===== src/rtl/xnor_popcount_acc.sv =====
// Purpose : per-beat XNOR match count of two WIDTH-bit vectors, accumulated per in_last-delimited frame.
// Latency : the last beat accepted at edge k shows out_valid=1 after edge k+1, at 1 beat/clk.
// Backpr. : in_ready drops only when a last beat sits in S1 while the previous result is still unread.
// Option  : define XNOR_POPCOUNT_MASK_EN to add in_mask, which restricts counting to the masked bits.
module xnor_popcount_acc #(
    parameter int WIDTH  = 8,
    parameter int ACC_W  = 16,
    parameter int BEAT_W = 8
) (
    input  logic              clk,
    input  logic              rst,
    input  logic              in_valid,
    output logic              in_ready,
    input  logic [WIDTH-1:0]  in_a,
    input  logic [WIDTH-1:0]  in_b,
`ifdef XNOR_POPCOUNT_MASK_EN
    input  logic [WIDTH-1:0]  in_mask,
`endif
    input  logic              in_last,
    output logic              out_valid,
    input  logic              out_ready,
    output logic [ACC_W-1:0]  out_sum,
    output logic [BEAT_W-1:0] out_beats,
    output logic              out_sat
);

    // Width of one beat's match count (0..WIDTH); ACC_W must be at least this wide.
    localparam int CNT_W = $clog2(WIDTH + 1);

    // S1 state
    logic             r_s1_v;
    logic             r_s1_last;
    logic [CNT_W-1:0] r_s1_m;

    // Frame accumulation state
    logic [ACC_W-1:0]  r_acc;
    logic [BEAT_W-1:0] r_beat_cnt;
    logic              r_sat_f;

    // Held result
    logic              r_out_valid;
    logic [ACC_W-1:0]  r_out_sum;
    logic [BEAT_W-1:0] r_out_beats;
    logic              r_out_sat;

    logic [WIDTH-1:0]  w_match;
    logic [CNT_W-1:0]  w_pop;
    logic              w_stall;
    logic              w_xfer;
    logic              w_s2_fire;
    logic [ACC_W:0]    w_sum_wide;
    logic              w_clamp;
    logic [ACC_W-1:0]  w_sum_n;
    logic [BEAT_W-1:0] w_beats_n;

`ifdef XNOR_POPCOUNT_MASK_EN
    assign w_match = ~(in_a ^ in_b) & in_mask;
`else
    assign w_match = ~(in_a ^ in_b);
`endif

    // Popcount of the matching bits of the incoming beat.
    always_comb begin
        w_pop = '0;
        for (int i = 0; i < WIDTH; i++) begin
            w_pop = w_pop + CNT_W'(w_match[i]);
        end
    end

    // Only a completed frame can block: its result has nowhere to go while the old one is unread.
    assign w_stall   = r_s1_v && r_s1_last && r_out_valid && !out_ready;
    assign in_ready  = !w_stall;
    assign w_xfer    = in_valid && in_ready;
    assign w_s2_fire = r_s1_v && !w_stall;

    // One spare bit catches the accumulator overflow, which is then clamped.
    assign w_sum_wide = {1'b0, r_acc} + (ACC_W + 1)'(r_s1_m);
    assign w_clamp    = w_sum_wide[ACC_W];
    assign w_sum_n    = w_clamp ? {ACC_W{1'b1}} : w_sum_wide[ACC_W-1:0];
    assign w_beats_n  = (&r_beat_cnt) ? r_beat_cnt : r_beat_cnt + BEAT_W'(1);

    // S1: capture the match count on transfer, hold while stalled, otherwise drain.
    always_ff @(posedge clk or posedge rst) begin
        if (rst) begin
            r_s1_v    <= 1'b0;
            r_s1_last <= 1'b0;
            r_s1_m    <= '0;
        end else if (w_xfer) begin
            r_s1_v    <= 1'b1;
            r_s1_last <= in_last;
            r_s1_m    <= w_pop;
        end else if (!w_stall) begin
            r_s1_v    <= 1'b0;
        end
    end

    // S2: accumulate non-last beats; on the last beat clear so the next frame starts with no bubble.
    always_ff @(posedge clk or posedge rst) begin
        if (rst) begin
            r_acc      <= '0;
            r_beat_cnt <= '0;
            r_sat_f    <= 1'b0;
        end else if (w_s2_fire) begin
            if (r_s1_last) begin
                r_acc      <= '0;
                r_beat_cnt <= '0;
                r_sat_f    <= 1'b0;
            end else begin
                r_acc      <= w_sum_n;
                r_beat_cnt <= w_beats_n;
                r_sat_f    <= r_sat_f | w_clamp;
            end
        end
    end

    // Result register: a new frame total may replace a result being read in the same edge.
    always_ff @(posedge clk or posedge rst) begin
        if (rst) begin
            r_out_valid <= 1'b0;
            r_out_sum   <= '0;
            r_out_beats <= '0;
            r_out_sat   <= 1'b0;
        end else if (w_s2_fire && r_s1_last) begin
            r_out_valid <= 1'b1;
            r_out_sum   <= w_sum_n;
            r_out_beats <= w_beats_n;
            r_out_sat   <= r_sat_f | w_clamp;
        end else if (r_out_valid && out_ready) begin
            r_out_valid <= 1'b0;
        end
    end

    assign out_valid = r_out_valid;
    assign out_sum   = r_out_sum;
    assign out_beats = r_out_beats;
    assign out_sat   = r_out_sat;

endmodule


===== config.mk =====
export PLATFORM = asap7
export DESIGN_NAME = xnor_popcount_acc
export DESIGN_NICKNAME = d
export VERILOG_FILES = /design/src/rtl/xnor_popcount_acc.sv
export SDC_FILE = /design/constraint.sdc
export NUM_CORES = 1
export LEC_CHECK = 0
export BUFFER_PORTS_ARGS = -buffer_cell BUFx2_ASAP7_75t_R
export CAP_MARGIN = 20
export CORE_MARGIN = 0.5
export CORE_UTILIZATION = 42
export CORNER = TC
export CTS_CLUSTER_DIAMETER = 25
export DETAILED_ROUTE_END_ITERATION = 6
export GPL_TIMING_DRIVEN = 0
export SLEW_MARGIN = 20
export SYNTH_ARGS = -nofsm -noshare
export SYNTH_HDL_FRONTEND = slang
export SYNTH_SLANG_ARGS = --single-unit

===== constraint.sdc =====
# times in ps, capacitances in fF
create_clock -name clk -period 1190 [get_ports clk]
set_clock_uncertainty 10 [all_clocks]
set_input_delay 119 -clock clk [delete_from_list [all_inputs] [get_ports clk]]
set_output_delay 119 -clock clk [all_outputs]
set_load 3 [all_outputs]

Yosys cells after proc, flatten, opt, wreduce, memory -nomap -nowiden
Cells that the tools add are included.
{"block": "word_totals", "regBits": 57, "latchBits": 0, "ram_bits": 0, "rom_bits": 0, "in_bits": 21, "output_inout_bits": 27, "word_cells": 43, "n_memories": 0}
{"block": "classes", "addsub": 9, "mul": 0, "div": 0, "magnitude_cmp": 0, "eq_ne": 1, "shift": 0, "muxes": 9, "bitwise_logic": 3, "n_reduce_logical": 11}
{"op": "16-bit 2-to-1 mux", "count": 2}
{"op": "16-bit by 4-bit adder with 17-bit output", "count": 1}
{"op": "4-bit by 1-bit adder with 4-bit output", "count": 4}
{"op": "8-bit 2-to-1 mux", "count": 2}
{"op": "8-bit by 1-bit adder with 8-bit output (second input constant)", "count": 1}
{"op": "8-bit NOT", "count": 1}
{"op": "8-bit AND reduction", "count": 1}
{"op": "8-bit bitwise XOR", "count": 1}
{"op": "1-bit logical AND", "count": 7}
{"op": "1-bit 2-to-1 mux", "count": 5}
{"op": "3-bit by 1-bit adder with 4-bit output", "count": 1}
{"op": "2-bit by 1-bit adder with 3-bit output", "count": 1}
{"op": "1-bit by 1-bit adder with 2-bit output", "count": 1}
{"op": "1-bit logical NOT", "count": 2}
{"op": "2-bit by 1-bit != test with 1-bit output (second input constant)", "count": 1}
{"op": "2-bit nonzero test", "count": 1}
{"op": "1-bit bitwise OR", "count": 1}

Longest topological paths before layout
Gate-level depths: netlist of run 1.
{"block": "depth", "word_depth": 9, "mapped_depth": 12, "mapped_depth_nobuf": 12}

Least setup slack after synthesis of run 1
OpenSTA, ideal clock, no wires.
{"block": "synth_timing", "path_type": "input to register", "startpoint": "input port in_b[1]", "endpoint": "register r_s1_m[2]", "setup_time_ps": 26.5, "arrival_ps": 447.0, "required_time_ps": 1153.5, "setup_slack_ps": 706.5, "stages": 11, "path_buffers": 0, "cell_sequence": "XNOR2x2 -> FAx1 -> INVx1 -> FAx1 -> INVx1 -> FAx1 -> INVx1 -> FAx1 -> OA21x2 -> OA21x2 -> AOI21x1"}
{"block": "synth_between", "elab_chain_len": 9}
{"item": "from (decl)", "line": "15", "source": "input logic [WIDTH-1:0] in_b,"}
{"item": "8-bit bitwise XOR", "line": "59", "source": "assign w_match = ~(in_a ^ in_b);"}
{"item": "8-bit NOT", "line": "59"}
{"item": "1-bit by 1-bit adder with 2-bit output", "line": "66", "source": "w_pop = w_pop + CNT_W'(w_match[i]);"}
{"item": "2-bit by 1-bit adder with 3-bit output", "line": "66"}
{"item": "3-bit by 1-bit adder with 4-bit output", "line": "66"}
{"item": "4-bit by 1-bit adder with 4-bit output (4 in series)", "line": "66"}
{"item": "to (signal assigned)", "line": "91", "source": "r_s1_m <= w_pop;"}
{"item": "to (decl)", "line": "33", "source": "logic [CNT_W-1:0] r_s1_m;"}
Every way passes these cells.
A chain may end at the register's enable or synchronous reset.

Worst setup path in the final report of run 1
{"block": "layout_timing", "startpoint": "input port in_a[1]", "endpoint": "register r_s1_m[2]"}
{"block": "layout_between", "elab_chain_len": 9}
{"item": "from (decl)", "line": "14", "source": "input logic [WIDTH-1:0] in_a,"}
{"item": "8-bit bitwise XOR", "line": "59"}
{"item": "8-bit NOT", "line": "59"}
{"item": "1-bit by 1-bit adder with 2-bit output", "line": "66"}
{"item": "2-bit by 1-bit adder with 3-bit output", "line": "66"}
{"item": "3-bit by 1-bit adder with 4-bit output", "line": "66"}
{"item": "4-bit by 1-bit adder with 4-bit output (4 in series)", "line": "66"}
Every way passes these cells.

==> impl_metrics.json, run 1 <==
{
  "p_per_area_nw_per_um2": 3340,
  "grt_setup_unrepaired": "false",
  "crit_buf_inv": 5,
  "crit_arrival_ps": 501,
  "dr.pass1.iters": 3,
  "crit_fanout": 3,
  "cts_tree": "done",
  "die_area_um2": 138,
  "cp_cell_sequence": "BUFx2, XNOR2x2, FAx1, INVx1, FAx1, INVx1, FAx1, INVx1, FAx1, OR4x1, INVx1, OA21x2, AOI21x1",
  "grt_max_degree": 18,
  "peakVddDrop_mv": 1.32,
  "nNetsFinal": 476,
  "tns_ps": 0,
  "yosysWarnings": 1,
  "avgSynthCellArea_um2": 0.146,
  "fp.dieH_um": 11.7,
  "start_util_pct": 43.0,
  "hold_viol": 0,
  "clk_path_buf_depth": 2,
  "status": "finished, final reports clean",
  "drt-vias-per-instance": 6.24,
  "slew_headroom_pct": 76.4,
  "min_period_ps": 458,
  "multi_input_area_um2": 23.0,
  "numPortBuffers": 47,
  "grt.total_usage_pct": 8.70,
  "drt_iter0_drc": 107,
  "worstSetupStartpointType": "input port",
  "hpwl_um": 670,
  "cts-root-buf": "BUFx4",
  "p_switching_mw": 0.0698,
  "fp-row-count": 39,
  "die_x_um": 11.7,
  "grt_first_pass_wirelength_um": 1500,
  "drv_cap": 0,
  "intPower_mw": 0.127,
  "final_area_um2": 59.1,
  "seqCellArea_um2": 21.6,
  "hp-class": "flip-flop to flip-flop",
  "comb_power_share_pct": 40.3,
  "yosys_register_bits": 57,
  "gp_congestion": 0.549,
  "placed_area_um2": 57.2,
  "grt_overflow": 0,
  "htreeDepth": 3,
  "fin_ws_ps": 732,
  "num_vias": 3312,
  "coreArea_um2": 113,
  "worstMarginPinSlew_ps": 75.4,
  "stdcell_count": 531,
  "crit_family": "adder cells",
  "post_drt_wl_per_cell_um": 1.69,
  "path_class": "input port to flip-flop",
  "first_global_vias": 3172,
  "post-cts-setup-buffers": 0,
  "drive_gt1_share_pct": 35.3,
  "netlist_instances": 332,
  "mostFrequentLayoutCells": "DFFASRHQNx1, TIEHIx1, BUFx2",
  "syn_to_final_growth_pct": 22.0,
  "p_leak_nw": 41.5,
  "slowest_stage": "FAx1",
  "timing.final.crit_share_pct": 38.5,
  "path_clk_slew_ps": 19,
  "clock_sinks": 57,
  "finalWirelength_um": 895,
  "fill_cells": 634,
  "cts_resized": 0,
  "report.final.slew_viol_count": 0,
  "required_ps": 1233,
  "slowest_delay_ps": 70,
  "drc": 0,
  "dpl_worst_slack_ps": 667,
  "dp_cells": 516,
  "n_antenna_cell": 0,
  "hold_buffers": 0,
  "clk_latency_ps": 61,
  "pwr-share-clk_pct": 24.8,
  "netlist_area_um2": 48.4,
  "p_seq_share_pct": 34.9,
  "postRouteAntennaNets": 0,
  "swShare_pct": 35.4,
  "ys_seq_area_share_pct": 44.6,
  "io_pins": 48,
  "setup-violations-final": 0,
  "yosysUniqueCellTypes": 35,
  "max_freq_mhz": 2180,
  "setup.worst_path.end_class": "flip-flop",
  "numCtsBuffers": 9
}
-- Yosys cell counts --
| master | number | area (um^2) |
|---|---|---|
| OA31x2 | 1 | 0.219 |
| BUFx6f | 3 | 0.437 |
| BUFx4f | 1 | 0.117 |
| OR3x1 | 19 | 1.66 |
| OR2x2 | 8 | 0.700 |
| OR4x1 | 6 | 0.612 |
| AO211x2 | 1 | 0.233 |
| FAx1 | 6 | 1.22 |
| INVx1 | 52 | 2.27 |
| TIEHIx1 | 1 | 0.0437 |
| AND2x4 | 1 | 0.146 |
| XNOR2x2 | 15 | 2.41 |
| OAI22x1 | 3 | 0.437 |
| NAND2x1 | 6 | 0.525 |
| AND3x1 | 8 | 0.700 |
| AND2x2 | 9 | 0.787 |
| OR5x1 | 3 | 0.350 |
| OAI21x1 | 14 | 1.63 |
| DFFASRHQNx1 | 57 | 21.6 |
| AO21x1 | 27 | 2.36 |
| XNOR2x1 | 1 | 0.175 |
| NOR3x1 | 1 | 0.160 |
| INVx2 | 1 | 0.0583 |
| AO32x1 | 6 | 0.700 |
| AOI21x1 | 8 | 0.933 |
| MAJx2 | 1 | 0.131 |
| OA21x2 | 29 | 2.96 |
| OA22x2 | 1 | 0.146 |
| AOI22x1 | 7 | 1.02 |
| XOR2x2 | 7 | 1.12 |
| OA211x2 | 3 | 0.350 |
| BUFx2 | 8 | 0.583 |
| NAND2x2 | 1 | 0.146 |
| NOR2x1 | 13 | 1.14 |
| BUFx3 | 4 | 0.350 |
-- sequential cells by signal (all words and copies together) (netlist names) --
signal      flops
r_s1_last       1
r_beat_cnt      8
r_sat_f         1
out_sat         1
r_s1_v          1
out_beats       8
out_sum        16
r_s1_m          4
r_acc          16
out_valid       1
-- cells by family (layout without fill, tap and decap cells) --
kind of cell             Yosys count  in the layout  synth area share [%]
AO/OA/AOI/OAI                    100            100                  22.7
other                              1             57                0.0903
flip-flops                        57             57                  44.6
buffers and inverters             69            134                  7.88
AND/OR/NAND/NOR                   75             75                  14.3
XOR/XNOR                          23             23                  7.64
adder cells (fa/ha/maj)            7              7                  2.80
-- power by group through the flow --
| stage | registers (mW) | clock network (mW) | logic [mW] |
|---|---|---|---|
| after global routing | 0.0697 | 0.0519 | 0.0837 |
| after CTS | 0.0690 | 0.0497 | 0.0800 |
| after detailed placement | 0.0703 | 0 | 0.0797 |
| final | 0.0688 | 0.0489 | 0.0794 |
| after floorplan | 0.0692 | 0 | 0.0647 |
| after global placement | 0.0702 | 0 | 0.0785 |
-- stage by stage --
| stage | hold WS, ps | utilization [%] | total power [mW] |
|---|---|---|---|
| 2_1_floorplan | 45.2 | - | 0.134 |
| 3_3_place_gp | 47.0 | 50.3 | 0.149 |
| 3_5_place_dp | 47.3 | 50.8 | 0.150 |
| 4_1_cts | 46.9 | 52.5 | 0.199 |
| 5_1_grt | 48.1 | 52.5 | 0.205 |
| 6_report | 46.4 | 52.5 | 0.197 |
-- cell type report --
type | instances | share of cell area, %
buffer | 16 | 2.52
clock buffer | 14 | 3.08
clock inverter | 1 | 0.123
inverter | 53 | 3.97
multi-input combinational | 205 | 38.9
sequential | 57 | 36.6
tap | 78 | 3.85
tie | 57 | 4.22
timing repair buffer | 50 | 6.79
-- worst register-to-register path, stage by stage, from the launching register on --
cell	delay (ps)
DFFASRHQNx1	73
OR2x2	34
FAx1	25
INVx2	20
OA22x2	32
AO211x2	37
NOR3x1	28
BUFx2	44
OA21x2	33
OA21x2	20
-- routing by layer --
layer | up-vias | share of wire [%] | global-route usage, % | wire [um]
M7 | - | 0 | 0 | 0
M2 | 1901 | 42 | 20.4 | 380
M5 | 0 | 2.6 | 2.66 | 23
M3 | 116 | 49 | 17.1 | 443
M4 | 25 | 5.3 | 2.72 | 47
M1 | 1270 | - | - | -
M6 | 0 | 0 | 0 | 0
-- path summary, 6_finish.rpt --
check                                 start     endpoint  slack [ps]  depth (start not counted)
worst max-delay path                in_a[1]    r_s1_m[2]         732                         13
worst min-delay path            out_sum[13]  out_sum[13]          46                          1
worst max register to register    r_s1_m[0]    r_acc[14]         818                          9
worst min register to register  out_sum[13]  out_sum[13]          46                          1
max in group asynchronous               rst    r_s1_m[1]        1007                          4
min in group asynchronous               rst      out_sat          58                          2
No activity file was read; power rests on OpenSTA's default activity.
==> run 2: changes to the inputs <==
==> constraint.sdc (replaced) <==
# times in ps, capacitances in fF
create_clock -name clk -period 467 [get_ports clk]
set_clock_uncertainty 10 [all_clocks]
set_input_delay 46.7 -clock clk [delete_from_list [all_inputs] [get_ports clk]]
set_output_delay 46.7 -clock clk [all_outputs]
set_load 3 [all_outputs]
==> impl_metrics.json, run 2 (synthesis gave the netlist of run 1 again) <==
{
  "numPortBuffers": 47,
  "timing.final.crit_share_pct": 82.6,
  "fill_cells": 630,
  "clock_sinks": 57,
  "drive_gt1_share_pct": 36.0,
  "grt_overflow": 0,
  "postRouteAntennaNets": 0,
  "multi_input_area_um2": 23.0,
  "p_per_area_nw_per_um2": 8450,
  "final_area_um2": 59.5,
  "tns_ps": 0,
  "crit_arrival_ps": 428,
  "hold_viol": 0,
  "drt-vias-per-instance": 6.26,
  "placed_area_um2": 57.2,
  "nNetsFinal": 481,
  "report.final.slew_viol_count": 0,
  "fp.dieH_um": 11.7,
  "max_freq_mhz": 2590,
  "path_class": "input port to flip-flop",
  "fp-row-count": 39,
  "htreeDepth": 3,
  "grt.total_usage_pct": 8.72,
  "mostFrequentLayoutCells": "BUFx2, DFFASRHQNx1, TIEHIx1",
  "dr.pass1.iters": 2,
  "die_area_um2": 138,
  "setup.worst_path.end_class": "flip-flop",
  "syn_to_final_growth_pct": 22.7,
  "cts_resized": 0,
  "finalWirelength_um": 897,
  "hp-class": "input port to asynchronous set/reset pin",
  "dpl_worst_slack_ps": 16.2,
  "clk_path_buf_depth": 2,
  "gp_congestion": 0.549,
  "clk_latency_ps": 61,
  "p_total_mw": 0.503,
  "worstSetupStartpoint": "in_a[1]",
  "fin_ws_ps": 81.4,
  "setup-violations-final": 0,
  "worstReg2RegStart": "r_s1_m[0]",
  "io_pins": 48,
  "grt_setup_unrepaired": "false",
  "worstMarginPinSlew_ps": 76.8,
  "start_util_pct": 43.0,
  "num_vias": 3358,
  "required_ps": 510,
  "numCtsBuffers": 9,
  "path_clk_slew_ps": 19,
  "p_leak_nw": 41.9,
  "drc": 0,
  "grt_first_pass_wirelength_um": 1500,
  "post_drt_wl_per_cell_um": 1.67,
  "slew_headroom_pct": 76.0,
  "first_global_vias": 3189,
  "worstSetupStartpointType": "input port",
  "crit_fanout": 3,
  "seqCellArea_um2": 21.6,
  "whs_ps": 2.58,
  "die_x_um": 11.7,
  "peakVddDrop_mv": 3.35,
  "drt_iter0_drc": 113,
  "coreArea_um2": 113,
  "hpwl_um": 670,
  "cts_tree": "done",
  "final_common_cell": "BUFx2",
  "drv_cap": 0,
  "grt_max_degree": 18,
  "min_period_ps": 386,
  "n_antenna_cell": 0,
  "status": "finished, final reports clean",
  "cts-root-buf": "BUFx4"
}
## run 2: changes by cell type in the layout (fill, tap and decap cells not counted), sizes merged
cell	previous run	this run
BUF	80	85
## run 2: report_power, final
group | switching (mW) | internal, mW | leakage (nW) | total (mW)
logic | 0.103 | 0.0998 | 30.2 | 0.203
registers | 0.0228 | 0.153 | 9.23 | 0.175
clock network | 0.0519 | 0.0726 | 2.41 | 0.125
total | 0.178 | 0.325 | 41.9 | 0.503
## run 2: critical path, cell delays in order
cell and delay [ps]:
BUFx2 15, XNOR2x2 37, FAx1 47, INVx1 18, FAx1 42, INVx1 19, FAx1 24, INVx1 17
FAx1 70, OR4x1 47, INVx1 12, OA21x2 23, AOI21x1 8
## run 2: layout make-up
class                           count  area share (%)
Timing Repair Buffer               55            7.36
Clock buffer                       14            3.07
Inverter                           53            3.95
Tap cell                           78            3.83
Buffer                             16            2.50
Multi-Input combinational cell    205            38.6
Tie cell                           57            4.19
Clock inverter                      1           0.123
Sequential cell                    57            36.3
## run 2: per-stage QoR
step	utilization (%)	std cells
final	52.8	536
after global routing	52.8	536
after CTS	52.8	536
after detailed placement	50.8	516
after global placement	50.3	513
after floorplan	-	388
## run 2: repair_timing
action                    in CTS  in global routing
hold endpoints to repair      16                  0
hold buffers                   5                  0
setup buffers                  0                  0
## run 2: worst paths after layout
check                      depth (start not counted)  slack (ps)           to
hold reg to reg                                    1          46  out_sum[13]
hold / removal                                     3           3      out_sat
setup / recovery                                  13          81    r_s1_m[2]
max in group asynchronous                          5         340    r_s1_m[1]
min in group clk                                   3          14    r_s1_last
setup reg to reg                                   9          94    r_acc[14]
## run 2: per-layer routing
layer	wire [um]	GRT usage [%]	vias to the layer above	share of wire, %
M4	52	2.75	22	5.8
M5	22	2.66	0	2.5
M6	0	0	0	0
M7	0	0	-	0
M2	377	20.4	1919	42
M1	-	-	1280	-
M3	444	17.2	137	49
==> run 3: changes to the inputs <==
==> constraint.sdc (replaced) <==
# times in ps, capacitances in fF
create_clock -name clk -period 400 [get_ports clk]
set_clock_uncertainty 10 [all_clocks]
set_input_delay 40 -clock clk [delete_from_list [all_inputs] [get_ports clk]]
set_output_delay 40 -clock clk [all_outputs]
set_load 3 [all_outputs]
==> impl_metrics.json, run 3 (synthesis gave the netlist of run 1 again) <==
{
  "path_clk_slew_ps": 19,
  "mostFrequentLayoutCells": "BUFx2, DFFASRHQNx1, TIEHIx1",
  "cts-root-buf": "BUFx4",
  "grt.total_usage_pct": 8.38,
  "timing.final.crit_share_pct": 91.6,
  "hp-class": "input port to flip-flop",
  "first_global_vias": 3101,
  "die_x_um": 11.7,
  "crit_arrival_ps": 401,
  "setup.worst_path.end_class": "flip-flop",
  "io_pins": 48,
  "die_area_um2": 138,
  "required_ps": 434,
  "holdPathStages": 3,
  "gp_congestion": 0.533,
  "slowest_delay_ps": 73,
  "coreArea_um2": 113,
  "p_total_mw": 0.593,
  "crit_fanout": 10,
  "dr.pass1.iters": 3,
  "slowest_stage": "DFFASRHQNx1",
  "n_antenna_cell": 0,
  "placed_area_um2": 57.2,
  "min_period_ps": 367,
  "syn_to_final_growth_pct": 23.1,
  "final_area_um2": 59.6,
  "p_per_area_nw_per_um2": 9950,
  "clk_path_buf_depth": 2,
  "finalWirelength_um": 890,
  "crit_buf_inv": 2,
  "grt_max_degree": 25,
  "status": "finished, final reports clean",
  "cts_tree": "done",
  "fp-row-count": 39,
  "peakVddDrop_mv": 3.26,
  "drt_iter0_drc": 102,
  "worstMarginPinSlew_ps": 80.1,
  "htreeDepth": 3,
  "grt_overflow": 0,
  "grt_setup_unrepaired": "false",
  "setup-violations-final": 0,
  "numPortBuffers": 47,
  "worstSetupPathDepth": 9,
  "cp_cell_sequence": "OR2x2, FAx1, INVx2, OA22x2, AO211x2, NOR3x1, BUFx2, OA21x2, OA21x2",
  "drc": 0,
  "p_leak_nw": 42.1,
  "clock_sinks": 57,
  "fp.dieH_um": 11.7,
  "drive_gt1_share_pct": 36.3,
  "report.final.slew_viol_count": 0,
  "postRouteAntennaNets": 0,
  "final_common_cell": "BUFx2",
  "path_common_cell": "OA21x2",
  "nNetsFinal": 483,
  "max_freq_mhz": 2730,
  "crit_family": "compound AO/OA/AOI/OAI gates",
  "start_util_pct": 43.0,
  "hold_viol": 0,
  "post_drt_wl_per_cell_um": 1.65,
  "path_class": "flip-flop to flip-flop",
  "worstSetupStartpointType": "flip-flop",
  "numCtsBuffers": 9,
  "hpwl_um": 663,
  "slew_headroom_pct": 75.0,
  "reg2reg_depth": 9,
  "drv_cap": 0,
  "drt-vias-per-instance": 6.30,
  "grt_first_pass_wirelength_um": 1460,
  "clk_latency_ps": 61,
  "num_vias": 3392
}
[run 3: final cells by class]
type	count	area, um^2
Multi-Input combinational cell	205	23.0
Timing Repair Buffer	57	4.62
Tap cell	78	2.27
Buffer	16	1.49
Clock inverter	1	0.0729
Fill cell	623	53.0
Clock buffer	14	1.75
Tie cell	57	2.49
Inverter	53	2.35
Sequential cell	57	21.6
[run 3: worst register-to-register path, stage delays in order, from the launching register on]
cell	delay, ps
DFFASRHQNx1	73
OR2x2	33
FAx1	25
INVx2	20
OA22x2	32
AO211x2	37
NOR3x1	28
BUFx2	43
OA21x2	31
OA21x2	20
[run 3: stage by stage]
step	TNS (ps)	utilization, %	setup WS [ps]	cells	hold WS, ps
global route	0	53.0	18.9	538	6.41
finish	0	53.0	33.4	538	8.41
global placement	-101	50.3	-39.5	513	45.0
CTS	0	52.8	13.8	536	7.00
detailed placement	-119	50.8	-45.3	515	44.9
floorplan	-6.87	-	-4.54	388	25.7
[run 3: timing repair]
action / in CTS / in global routing
setup buffers: 0 / 2
endpoints found under the hold margin: 19 / 0
gates resized for setup: 0 / 0
hold buffers: 6 / 0
endpoints found under the setup margin: 0 / 2
[run 3: power breakdown]
group          leakage, nW  switching, mW  internal [mW]
Combinational         30.6          0.124          0.122
Sequential            9.23         0.0267          0.178
Clock                 2.31         0.0614         0.0811
Total                 42.1          0.212          0.381
[run 3: layer usage]
layer / wire length (um) / share of wire (%) / GRT usage [%]
M2: 373 / 42 / 21.2
M3: 432 / 49 / 15.8
M4: 65 / 7.3 / 2.46
M5: 19 / 2.1 / 2.06
M6: 0 / 0 / 0
M7: 0 / 0 / 0
[run 3: worst paths after layout]
check,startpoint,to,slack [ps]
max in group asynchronous,rst,r_s1_m[1],268
hold / removal,in_last,r_s1_last,8
setup / recovery,r_acc[0],r_acc[14],33
min in group asynchronous,rst,out_sat,15
hold reg to reg,out_sum[13],out_sum[13],46
setup reg to reg,r_acc[0],r_acc[14],33
